[src/rtl/mem_arbiter.sv]
// Two-port read arbiter in front of a single-port memory with LAT-cycle read latency.
// Define ARB_ROUND_ROBIN_EN for round-robin arbitration; default is fixed priority (port 0 wins).
module mem_arbiter #(
    parameter int AW  = 12,
    parameter int DW  = 16,
    parameter int LAT = 1
) (
    input  logic          clk,
    input  logic          rst,
    input  logic          req0,
    input  logic          req1,
    input  logic [AW-1:0] addr0,
    input  logic [AW-1:0] addr1,
    output logic          gnt0,
    output logic          gnt1,
    output logic          rvalid0,
    output logic          rvalid1,
    output logic [DW-1:0] rdata0,
    output logic [DW-1:0] rdata1,
    output logic          mem_cs,
    output logic [AW-1:0] mem_addr,
    input  logic [DW-1:0] mem_dout,
    output logic          busy
);

    typedef enum logic [1:0] {IDLE, ISSUE, WAIT, RESP} state_t;

    state_t        state_q, state_d;
    logic          win_q, win_d;
    logic [AW-1:0] addr_q, addr_d;
    logic [2:0]    cnt_q, cnt_d;
    logic [DW-1:0] rdata0_q, rdata0_d;
    logic [DW-1:0] rdata1_q, rdata1_d;
    logic          pick;

`ifdef ARB_ROUND_ROBIN_EN
    logic last_q, last_d;

    // On a tie the port that did not win last time goes next.
    assign pick = (req0 && req1) ? ~last_q : ~req0;
`else
    assign pick = ~req0;
`endif

    always_comb begin
        state_d  = state_q;
        win_d    = win_q;
        addr_d   = addr_q;
        cnt_d    = cnt_q;
        rdata0_d = rdata0_q;
        rdata1_d = rdata1_q;
`ifdef ARB_ROUND_ROBIN_EN
        last_d   = last_q;
`endif
        case (state_q)
            IDLE: begin
                if (req0 || req1) begin
                    win_d   = pick;
                    addr_d  = pick ? addr1 : addr0;
                    state_d = ISSUE;
                end
            end
            ISSUE: begin
                cnt_d   = 3'(LAT);
                state_d = WAIT;
`ifdef ARB_ROUND_ROBIN_EN
                last_d  = win_q;
`endif
            end
            WAIT: begin
                cnt_d = cnt_q - 3'd1;
                if (cnt_q == 3'd1) begin
                    if (win_q) rdata1_d = mem_dout;
                    else       rdata0_d = mem_dout;
                    state_d = RESP;
                end
            end
            RESP:    state_d = IDLE;
            default: state_d = IDLE;
        endcase
    end

    // Outputs are forced low combinationally so they read zero for the whole reset pulse.
    always_comb begin
        gnt0     = 1'b0;
        gnt1     = 1'b0;
        rvalid0  = 1'b0;
        rvalid1  = 1'b0;
        mem_cs   = 1'b0;
        mem_addr = '0;
        busy     = 1'b0;
        rdata0   = '0;
        rdata1   = '0;
        if (!rst) begin
            busy    = (state_q != IDLE);
            mem_cs  = (state_q == ISSUE);
            gnt0    = (state_q == ISSUE) && !win_q;
            gnt1    = (state_q == ISSUE) &&  win_q;
            rvalid0 = (state_q == RESP)  && !win_q;
            rvalid1 = (state_q == RESP)  &&  win_q;
            rdata0  = rdata0_q;
            rdata1  = rdata1_q;
            if (state_q == ISSUE) mem_addr = addr_q;
        end
    end

    always_ff @(posedge clk) begin
        if (rst) begin
            state_q  <= IDLE;
            win_q    <= 1'b0;
            addr_q   <= '0;
            cnt_q    <= '0;
            rdata0_q <= '0;
            rdata1_q <= '0;
`ifdef ARB_ROUND_ROBIN_EN
            last_q   <= 1'b1;
`endif
        end else begin
            state_q  <= state_d;
            win_q    <= win_d;
            addr_q   <= addr_d;
            cnt_q    <= cnt_d;
            rdata0_q <= rdata0_d;
            rdata1_q <= rdata1_d;
`ifdef ARB_ROUND_ROBIN_EN
            last_q   <= last_d;
`endif
        end
    end

endmodule
[config.mk]
export PLATFORM = asap7
export DESIGN_NAME = mem_arbiter
export DESIGN_NICKNAME = d
export VERILOG_FILES = /design/src/rtl/mem_arbiter.sv
export SDC_FILE = /design/constraint.sdc
export NUM_CORES = 1
export LEC_CHECK = 0
export ABC_CLOCK_PERIOD_IN_PS = 230
export BUFFER_PORTS_ARGS = -buffer_cell BUFx3_ASAP7_75t_R
export CORE_ASPECT_RATIO = 0.5
export CORE_UTILIZATION = 45
export CORNER = BC
export DETAILED_ROUTE_END_ITERATION = 8
export PLACE_DENSITY_LB_ADDON = 0.08
export SYNTH_ARGS = -nofsm -noshare
export SYNTH_HDL_FRONTEND = slang
export SYNTH_SLANG_ARGS = --single-unit
[constraint.sdc]
# times in ps, capacitances in fF
create_clock -name clk -period 230 [get_ports clk]
set_input_delay 11.5 -clock clk [delete_from_list [all_inputs] [get_ports clk]]
set_output_delay 11.5 -clock clk [all_outputs]
set_load 0.5 [all_outputs]
# Word level (Yosys, flattened, before mapping)
# Index checks and enable logic that the tools add are counted.
# Widths: inputs -> output; s select.
word_totals:
  elab_cells: 43
  out_inout_bits: 50
  input_bits: 44
  register_bits: 50
classes:
  n_reduce_logical: 13
  addsub: 1
  mux: 15
  bitwise_logic: 2
  eq_ne: 6
op_table:
  columns: ["operator", "count"]
  rows:
  - ["$mux 12", 3]
  - ["$mux 16", 2]
  - ["$pmux 2 s4", 1]
  - ["$mux 1", 6]
  - ["$pmux 3 s2", 1]
  - ["$reduce_and 3->1", 2]
  - ["$eq 2x2->1 const B", 2]
  - ["$logic_and 1x1->1", 4]
  - ["$mux 2", 2]
  - ["$ne 2x2->1 const B", 2]
  - ["$reduce_and 2->1", 2]
  - ["$reduce_bool 2->1", 2]
  - ["$eq 3x1->1 const B", 1]
  - ["$sub 3x1->3 const B", 1]
  - ["$eq 2x1->1 const B", 1]
  - ["$logic_not 2->1", 1]
  - ["$not 1->1", 2]
  - ["$logic_not 1->1", 1]
  - ["$logic_or 1x1->1", 1]

# Logic depth before layout (Yosys ltp)
# Gate-level depths: netlist of run 1.
depth:
  ltp_word: 3
  depth_mapped: 6

# Worst setup path after synthesis of run 1
# No wires, ideal clock.
synth_timing:
  path_kind: "register -> register"
  start: "reg win_q"
  end: "reg rdata1_q[15]"
  t_arrival_ps: 150.7
  slack_ps: 64.2
  path_stages_with_launch: 6
  path_cell_list: "DFFHQNx1 INVx1 AND4x2 BUFx6f AND3x1 AO21x2"
synth_between:
  elab_chain_cells: 1
synth_lines:
  columns: ["item", "line_no", "text"]
  rows:
  - ["from (decl)", "29", "logic win_q, win_d;"]
  - ["from (signal assigned)", "120", "win_q <= win_d;"]
  - ["$reduce_and 3->1 (no source line)", null, null]
  - ["to (signal assigned)", "124", "rdata1_q <= rdata1_d;"]
  - ["to (decl)", "33", "logic [DW-1:0] rdata1_q, rdata1_d;"]
# No other way between the ends.
# A chain may end at the register's enable or synchronous reset.

# Final worst setup path of run 1
layout_timing:
  start: "reg state_q[1]"
  end: "out mem_addr[10]"
layout_between:
  elab_chain_cells: 3
layout_lines:
  columns: ["item", "line_no", "text"]
  rows:
  - ["from (decl)", "28", "state_t state_q, state_d;"]
  - ["from (signal assigned)", "119", "state_q <= state_d;"]
  - ["$eq 2x1->1", "103", "if (state_q == ISSUE) mem_addr = addr_q;"]
  - ["$mux 12", "103", null]
  - ["$mux 12", "94", "if (!rst) begin"]
  - ["to (decl)", "21", "output logic [AW-1:0] mem_addr,"]
# No other way between the ends.

==> metrics.txt, run 1 <==
total power=0.8456 mW; Synthesized Nets=318; # IOs=94; FF/Latch Area=14.58 um^2; most frequent cells in the layout=BUFx3, BUFx2, DFFHQNx1; VDD IR max=8.589 mV; largest net degree at the start of global routing=28; Pwr per Cell Area=17290 nW/um^2; most used cell, CP=BUFx3; Fill cells=411; Setup Buffers After CTS=0; Syn-to-layout area delta=37.12%; Final WS setup=8.778 ps; CP max stage cell=DFFHQNx1; Initial Util=0.4584; root buf cell=BUFx4; CP Launch Type=flop; Worst Setup End Kind=primary output; Worst Path Arrival=210 ps; Die Wd=14.59 um; reported max-cap violation count=0; post-synthesis cell area=35.66 um^2; antenna-violating nets left=0; Unique masters post-synth=25; Clock Path Buffers=2; CTS sink cnt=50; H-Tree Depth=2; DR WL/cell=1.652 um; number of synthesized register bits=50; routed wire length=765 um; share of cells above drive strength 1=0.5084; Final Setup Violations=0; gr usage total=0.08120; Least-Margin Pin Slew=88.39 ps; min cycle time layout=221.2 ps; first-pass GRT wire length=1.255 mm; fin util=0.6286; Place WS=49.72 ps; Fmax=4520 MHz; placed wire-length estimate=549.7 um; predominant post-synthesis flop cell=DFFHQNx1; Crit path required time=219 ps; worst hold path class=input port to flop; CTS clock-pin slew for the worst setup and hold paths=21 ps; crit share post-route=0.9618; leakage=31.69 nW; multi-input logic area=17.83 um^2; number of global-route vias before repair=2798; Avg Cell Area, Syn=0.1302 um^2; total negative slack=0 ps; GPL Wtd Cong=0.5352; die area=121.0 um^2; most common cell after layout, fill and taps aside=BUFx3; post-route DRC violation count=0; Final Hold Viols=0; Max-slew headroom=0.7238; vias post-DR=2864; Pre-antenna DRT Iters=4; Via density=6.186; Mapped Cells=274; row cnt=23; Setup Skew=2.782 ps; Port-buffer cells=93; CTS Buf Count=5; status=complete, no violations; Layout Nets=460; Hold-fix buffers, CTS=59; Congestion Overflow GR=0; DRT iter0 DRCs=39; die height=8.295 um; Worst Path Max Fanout=15; Max Slew Vio Count=0; TritonCTS clock tree=built; Yosys Warn Count=1; RSZ-0062 raised after global routing=no; CTS resizes=0; Max stage delay on crit path=63 ps; Antenna Cells=0; Post-synth ARST share=0; Core Box Area=77.80 um^2; crit path cell chain=INVx1 -> OR3x1 -> BUFx3 -> NOR2x1 -> BUFx3; critical path class=flop to primary output; sequential share of the synthesized area=0.4088; Worst-Skew Late Latency=44 ps
==> sequential cells by signal, summed over array words and instances, names as in the netlist <==
name,cells
rdata1_q,16
rdata0_q,16
state_q,2
win_q,1
addr_q,12
cnt_q,3
==> worst max-delay path: cells and delay by family (launching register included) <==
family,cells,cell delay (ps)
buffers and inverters,3,63
AND/OR/NAND/NOR,2,37
flip-flops,1,63
==> metal layers <==
| layer | GRT usage | routed length [um] |
|---|---|---|
| M5 | 0.02115 | 28 |
| M4 | 0.05419 | 108 |
| M6 | 0 | 0 |
| M7 | 0 | 0 |
| M3 | 0.1483 | 327 |
| M2 | 0.1751 | 299 |
==> cells in the mapped netlist, types with 5 or more instances <==
| library cell | count | area [um^2] |
|---|---|---|
| INVx1 | 23 | 1.006 |
| AOI211x1 | 12 | 2.100 |
| AO21x2 | 20 | 2.041 |
| BUFx3 | 5 | 0.4374 |
| BUFx6f | 5 | 0.7290 |
| NOR2x1 | 47 | 4.112 |
| AND3x1 | 35 | 3.062 |
| OA211x2 | 12 | 1.400 |
| NAND2x1 | 16 | 1.400 |
| DFFHQNx1 | 50 | 14.58 |
| BUFx2 | 10 | 0.7290 |
| AO21x1 | 14 | 1.225 |
==> kinds of logic (layout without fill, tap and decap cells) <==
logic type | count (synthesis) | count (layout) | share of synthesized area
AOI/OAI and AO/OA | 66 | 66 | 0.2150
xor gates and xnor gates | 2 | 2 | 0.008994
buffers and inverters | 46 | 189 | 0.09117
DFF | 50 | 50 | 0.4088
and+or+nand+nor | 110 | 110 | 0.2760
==> where the power goes <==
group	switching, mW	internal [mW]	total [mW]
Sequential	0.0262	0.369	0.395
Combinational	0.0941	0.119	0.213
Clock	0.113	0.125	0.238
==> metrics by stage <==
step                cells  hold WS (ps)  instance area (um^2)
global route          463         4.179                 48.90
global placement      396         34.98                 43.42
finish                463         4.740                 48.90
floorplan             274         22.79                 35.66
CTS                   463         3.773                 48.90
detailed placement    396         35.03                 43.42
==> final cells by class <==
cell class                 instances  share of cell area
clock buffer                       7             0.02177
clock inverter                     1            0.002385
inverter                          23             0.02057
multi-input combinational        178              0.3646
sequential                        50              0.2982
tap                               46             0.02743
timing repair buffer             158              0.2651
==> path summary, 6_finish.rpt <==
| path | cells past startpoint | endpoint | slack, ps | start |
|---|---|---|---|---|
| hold reg to reg | 1 | addr_q[11] | 42 | addr_q[11] |
| hold / removal | 5 | addr_q[7] | 5 | addr0[7] |
| setup reg to reg | 5 | addr_q[1] | 49 | state_q[1] |
| setup / recovery | 5 | mem_addr[10] | 9 | state_q[1] |
Power figures use the tool's default switching activity.
==> inputs of run 2 (changes only) <==
--- a/config.mk
+++ b/config.mk
@@ -5,9 +5,10 @@
 export SDC_FILE = /design/constraint.sdc
 export NUM_CORES = 1
 export LEC_CHECK = 0
-export ABC_CLOCK_PERIOD_IN_PS = 230
+export ABC_CLOCK_PERIOD_IN_PS = 269
 export BUFFER_PORTS_ARGS = -buffer_cell BUFx3_ASAP7_75t_R
 export CORE_ASPECT_RATIO = 0.5
+export CORE_MARGIN = 2
 export CORE_UTILIZATION = 45
 export CORNER = BC
 export DETAILED_ROUTE_END_ITERATION = 8
==> constraint.sdc (replaced) <==
# times in ps, capacitances in fF
create_clock -name clk -period 269 [get_ports clk]
set_input_delay 13.45 -clock clk [delete_from_list [all_inputs] [get_ports clk]]
set_output_delay 13.45 -clock clk [all_outputs]
set_load 0.5 [all_outputs]
==> run 2 against run 1 <==
  * First-iteration DRC count fell by 5.1%
  * Critical path depth fell by 1
  * Flip-flop and latch count did not move
  * Final cell count fell by 3.9%
  * Final area fell by 3.3%
  * Combinational power fell by 18%
  * Highest routed layer unchanged
  * Wire length rose by 13%
  * Via count fell by 0.63%
  * Power fell by 21%
  * Sequential share of layout area rose by 1.0 points
  * Global-route usage fell by 2.0 points
==> metrics.txt, run 2 (synthesized netlist as in run 1, its figures left out) <==
root buf cell=BUFx4 (unchanged); Setup Buffers After CTS=0 (unchanged); sw frac=0.2948 (was 0.2762); clock power share=0.229 (was 0.281); critical path endpoint=mem_addr[5] (was mem_addr[10]); Congestion Overflow GR=0 (unchanged); status=complete, no violations (unchanged); reg2reg start=state_q[0] (was state_q[1]); reported max-cap violation count=0 (unchanged); Die Wd=16.59 um (was 14.59 um); antenna-violating nets left=0 (unchanged); vias post-DR=2846 (was 2864); post-route DRC violation count=0 (unchanged); Pre-antenna DRT Iters=4 (unchanged); R2R Setup Slk=80 ps (was 49 ps); Final Setup Violations=0 (unchanged); Worst R2R Path Depth=4 (was 5); Port-buffer cells=93 (unchanged); sequential power share=0.510 (was 0.467); DR WL M4=116 um (was 108 um); Max-slew headroom=0.6149 (was 0.7238); total negative slack=0 ps (unchanged); row cnt=22 (was 23); CTS sink cnt=50 (unchanged); Final Hold Viols=0 (unchanged); gr usage total=0.06131 (was 0.08120); H-Tree Depth=2 (unchanged); Setup Skew=2.360 ps (was 2.782 ps); Core Box Area=74.42 um^2 (was 77.80 um^2); VDD IR max=4.865 mV (was 8.589 mV); Clock Path Buffers=2 (unchanged); M3 Wirelength=351 um (was 327 um); Max stage delay on crit path=65 ps (was 63 ps); Pwr per Cell Area=14100 nW/um^2 (was 17290 nW/um^2); worst hold path class=input port to flop (unchanged); largest net degree at the start of global routing=28 (unchanged); placed wire-length estimate=633.3 um (was 549.7 um); critical path class=flop to primary output (unchanged); Via density=6.396 (was 6.186); Layout Nets=444 (was 460); Antenna Cells=0 (unchanged); Least-Margin Pin Slew=123.2 ps (was 88.39 ps); Initial Util=0.4792 (was 0.4584); CP Launch Type=flop (unchanged); CTS resizes=0 (unchanged); max layer used=M5 (unchanged); M2 Wirelength=359 um (was 299 um); CP Launch Point=state_q[1] (unchanged); share of cells above drive strength 1=0.4888 (was 0.5084); Design Area, Final=47.28 um^2 (was 48.90 um^2); die area=170.8 um^2 (was 121.0 um^2); RSZ-0062 raised after global routing=no (unchanged); crit path cell chain=INVx1 -> OR3x1 -> NOR2x1 -> BUFx3 (was INVx1 -> OR3x1 -> BUFx3 -> NOR2x1 -> BUFx3); # IOs=94 (unchanged); R2R Path End=rdata1_q[15] (was addr_q[1]); first-pass GRT wire length=1.373 mm (was 1.255 mm); biggest regs=rdata0_q (16), rdata1_q (16), addr_q (12) (unchanged); crit share post-route=0.9214; Fmax=4035 MHz; Hold-fix buffers, CTS=46 (was 59); die height=10.30 um (was 8.295 um); Syn-to-layout area delta=32.58% (was 37.12%); min cycle time layout=247.9 ps; Worst Setup End Kind=primary output (unchanged); CP max stage cell=OR3x1 (was DFFHQNx1); GPL Wtd Cong=0.5548 (was 0.5352); Internal Pwr Total=0.4702 mW (was 0.6120 mW); Worst Path Max Fanout=15 (unchanged); CTS Buf Count=5 (unchanged); DRT iter0 DRCs=37 (was 39); most common cell after layout, fill and taps aside=BUFx3 (unchanged); Crit path required time=256 ps (was 219 ps); routed wire length=865 um (was 765 um); Max Slew Vio Count=0 (unchanged); Worst-Skew Late Latency=43 ps (was 44 ps); Psw=0.1965 mW (was 0.2335 mW); CTS clock-pin slew for the worst setup and hold paths=22 ps (was 21 ps); most frequent cells in the layout=BUFx3, DFFHQNx1, NOR2x1 (was BUFx3, BUFx2, DFFHQNx1); leakage=30.44 nW (was 31.69 nW); dpl cell area=43.16 um^2 (was 43.42 um^2); total power=0.6667 mW (was 0.8456 mW); Logic pwr share=0.261 (was 0.252); TritonCTS clock tree=built (unchanged); DR WL/cell=1.944 um (was 1.652 um); number of global-route vias before repair=2734 (was 2798); Worst Path Arrival=234 ps (was 210 ps)
## run 2: cell types whose count changed in the layout (fill, tap and decap cells not counted), sizes merged
cell,change
BUF,-17
INV,+1
## run 2: routing by layer
metal,GRT usage,vias to the layer above
M2,0.1303,1447
M7,0,-
M4,0.04424,47
M3,0.1072,183
M6,0,0
M1,-,1169
M5,0.01963,0
## run 2: power groups by stage
stage | clock network, mW | logic [mW] | registers [mW]
2_1_floorplan | 0 | 0.134 | 0.342
3_3_place_gp | 0 | 0.149 | 0.352
3_5_place_dp | 0 | 0.151 | 0.352
4_1_cts | 0.155 | 0.175 | 0.340
5_1_grt | 0.162 | 0.182 | 0.342
6_report | 0.153 | 0.174 | 0.340
## run 2: cell type report
class | count | area (um^2)
sequential | 50 | 14.58
timing repair buffer | 142 | 11.81
inverter | 23 | 1.006
clock inverter | 2 | 0.1458
tap | 44 | 1.283
fill | 405 | 27.13
clock buffer | 6 | 0.6269
multi-input combinational | 178 | 17.83
## run 2: how the worst min path moves through the flow
| stage | start | end | slack (ps) | cells past startpoint |
|---|---|---|---|---|
| after floorplan | mem_dout[0] | rdata0_q[0] | 25 | 2 |
| after global placement | mem_dout[1] | rdata1_q[1] | 37 | 3 |
| after detailed placement | mem_dout[5] | rdata0_q[5] | 37 | 3 |
| after CTS | mem_dout[1] | rdata1_q[1] | 0.01 | 4 |
| after global routing | mem_dout[2] | rdata0_q[2] | 0.03 | 4 |
| final | mem_dout[1] | rdata1_q[1] | 1 | 4 |
## run 2: per-stage QoR
| stage | instances | worst slack (ps) | hold slack (ps) | util |
|---|---|---|---|---|
| after floorplan | 274 | 103.2 | 24.74 | - |
| after global placement | 391 | 75.88 | 36.63 | 0.5799 |
| after detailed placement | 391 | 72.70 | 36.91 | 0.5799 |
| after CTS | 445 | 22.53 | 0.01265 | 0.6354 |
| after global routing | 445 | 14.71 | 0.02875 | 0.6354 |
| final | 445 | 21.14 | 1.089 | 0.6354 |
## run 2: worst max-delay path: cells and delay by family (launching register included)
kind / cells / cell delay, ps
DFF: 1 / 63
and+or+nand+nor: 2 / 82
buffers and inverters: 2 / 37
==> inputs of run 3 (changes only) <==
--- a/config.mk
+++ b/config.mk
@@ -8,7 +8,6 @@
 export ABC_CLOCK_PERIOD_IN_PS = 269
 export BUFFER_PORTS_ARGS = -buffer_cell BUFx3_ASAP7_75t_R
 export CORE_ASPECT_RATIO = 0.5
-export CORE_MARGIN = 2
 export CORE_UTILIZATION = 45
 export CORNER = BC
 export DETAILED_ROUTE_END_ITERATION = 8
==> run 3 against run 2 <==
  * Power is 1.4% lower
  * Sequential share of layout area is 0.27 points higher
  * Final cell count is 0.67% lower
  * Critical path depth stayed put
  * Worst hold slack better by 0.94 ps
  * Final area is 0.86% lower
  * Via count is 0.14% higher
  * Register-to-register slack worse by 2 ps
  * Core utilization is 3.3 points lower
  * Clock power is 5% lower
  * Largest cell class unchanged
  * Highest routed layer unchanged
==> metrics.txt, run 3 (synthesized netlist as in run 1, its figures left out) <==
antenna-violating nets left=0 (unchanged); largest net degree at the start of global routing=29 (was 28); total power=0.6576 mW (was 0.6667 mW); Crit path required time=256 ps (about the same); min cycle time layout=249.0 ps (was 247.9 ps); Core Box Area=77.80 um^2 (was 74.42 um^2); Final WS setup=20.00 ps (was 21.14 ps); CTS sink cnt=50 (unchanged); Worst-Skew Late Latency=43 ps (about the same); Die Wd=14.59 um (was 16.59 um); worst hold path class=input port to flop (unchanged); Place WS=70.11 ps (was 72.70 ps); first-pass GRT wire length=1.232 mm (was 1.373 mm); Least-Margin Pin Slew=126.8 ps (was 123.2 ps); root buf cell=BUFx4 (unchanged); Worst Path Max Fanout=15 (unchanged); Hold-fix buffers, CTS=41 (was 46); biggest regs=rdata0_q (16), rdata1_q (16), addr_q (12) (unchanged); crit share post-route=0.9257 (was 0.9214); die height=8.295 um (was 10.30 um); GPL Wtd Cong=0.5624 (was 0.5548); Via density=6.448 (was 6.396); hold depth=4 (unchanged); CTS resizes=0 (unchanged); Final Setup Violations=0 (unchanged); vias post-DR=2850 (was 2846); Max Slew Vio Count=0 (unchanged); status=complete, no violations (unchanged); die area=121.0 um^2 (was 170.8 um^2); Congestion Overflow GR=0 (unchanged); Port-buffer cells=93 (unchanged); routed wire length=772 um (was 865 um); CP Launch Type=flop (unchanged); Worst R2R Path Depth=4 (unchanged); Initial Util=0.4584 (was 0.4792); R2R Setup Slk=78 ps (was 80 ps); TritonCTS clock tree=built (unchanged); most frequent cells in the layout=BUFx3, DFFHQNx1, NOR2x1 (unchanged); DRT iter0 DRCs=33 (was 37); Max-slew headroom=0.6037 (was 0.6149); Worst Setup End Kind=primary output (unchanged); number of global-route vias before repair=2743 (was 2734); most common cell after layout, fill and taps aside=BUFx3 (unchanged); Syn-to-layout area delta=31.44% (was 32.58%); Pre-antenna DRT Iters=2 (was 4); fin util=0.6025 (was 0.6354); VDD IR max=5.206 mV (was 4.865 mV); R2R Path End=rdata1_q[8] (was rdata1_q[15]); DR WL/cell=1.747 um (was 1.944 um); Design Area, Final=46.87 um^2 (was 47.28 um^2); Clock Path Buffers=2 (unchanged); worst hold path startpoint=mem_dout[2] (was mem_dout[1]); leakage=30.11 nW (was 30.44 nW); Setup Skew=2.718 ps (was 2.360 ps); Setup Buffers After CTS=0 (unchanged); RSZ-0062 raised after global routing=no (unchanged); # IOs=94 (unchanged); post-route DRC violation count=0 (unchanged); reported max-cap violation count=0 (unchanged); Final Hold Viols=0 (unchanged); dpl cell area=43.16 um^2 (unchanged); share of cells above drive strength 1=0.4823 (was 0.4888); CTS Buf Count=5 (unchanged); total negative slack=0 ps (unchanged); placed wire-length estimate=542.2 um (was 633.3 um); Layout Nets=439 (was 444); Worst Path Arrival=236 ps (was 234 ps); Min-Delay Endpoint=rdata0_q[2] (was rdata1_q[1]); CTS clock-pin slew for the worst setup and hold paths=21 ps (was 22 ps); Pwr per Cell Area=14030 nW/um^2 (was 14100 nW/um^2); Fmax=4016 MHz (was 4035 MHz); row cnt=23 (was 22); reg2reg start=state_q[0] (unchanged); critical path class=flop to primary output (unchanged); gr usage total=0.07900 (was 0.06131); Antenna Cells=0 (unchanged); H-Tree Depth=2 (unchanged)
run 3: metal layers:
metal | share of wire | wire [um] | vias up | track usage
M5 | 0.043 | 33 | 0 | 0.02366
M1 | - | - | 1159 | -
M4 | 0.14 | 106 | 45 | 0.04696
M7 | 0 | 0 | - | 0
M2 | 0.40 | 307 | 1449 | 0.1753
M3 | 0.42 | 324 | 197 | 0.1422
M6 | 0 | 0 | 0 | 0
run 3: area by class of cell:
type                    count  area (um^2)
fillers                   425        30.92
multi-input cells         178        17.83
flip-flops and latches     50        14.58
repair buffers            137        11.39
well taps                  46        1.341
inverters                  23        1.006
clock buffers               7       0.6561
clock inverters             1      0.07290
run 3: through the flow:
stage,cells,hold WS (ps)
final,442,2.025
after detailed placement,393,36.91
after CTS,442,0.8461
after floorplan,274,24.74
after global placement,393,36.78
after global routing,442,0.8644
run 3: power breakdown:
group	total (mW)	internal (mW)	switching, mW
Combinational	0.172	0.0957	0.0762
Sequential	0.341	0.315	0.0252
Clock	0.145	0.0564	0.0886
Total	0.658	0.467	0.190
run 3: worst max-delay path by stage:
| stage | end | start | cells after the start |
|---|---|---|---|
| 2_1_floorplan | rdata1_q[15] | win_q | 5 |
| 3_3_place_gp | mem_cs | state_q[1] | 4 |
| 3_5_place_dp | gnt1 | state_q[1] | 4 |
| 4_1_cts | gnt1 | state_q[1] | 4 |
| 5_1_grt | mem_addr[7] | state_q[1] | 4 |
| 6_report | mem_addr[11] | state_q[1] | 4 |
run 3: critical path, stage by stage (launching register included):
cell and delay (ps):
DFFHQNx1 63, INVx1 22, OR3x1 65, NOR2x1 16, BUFx3 15
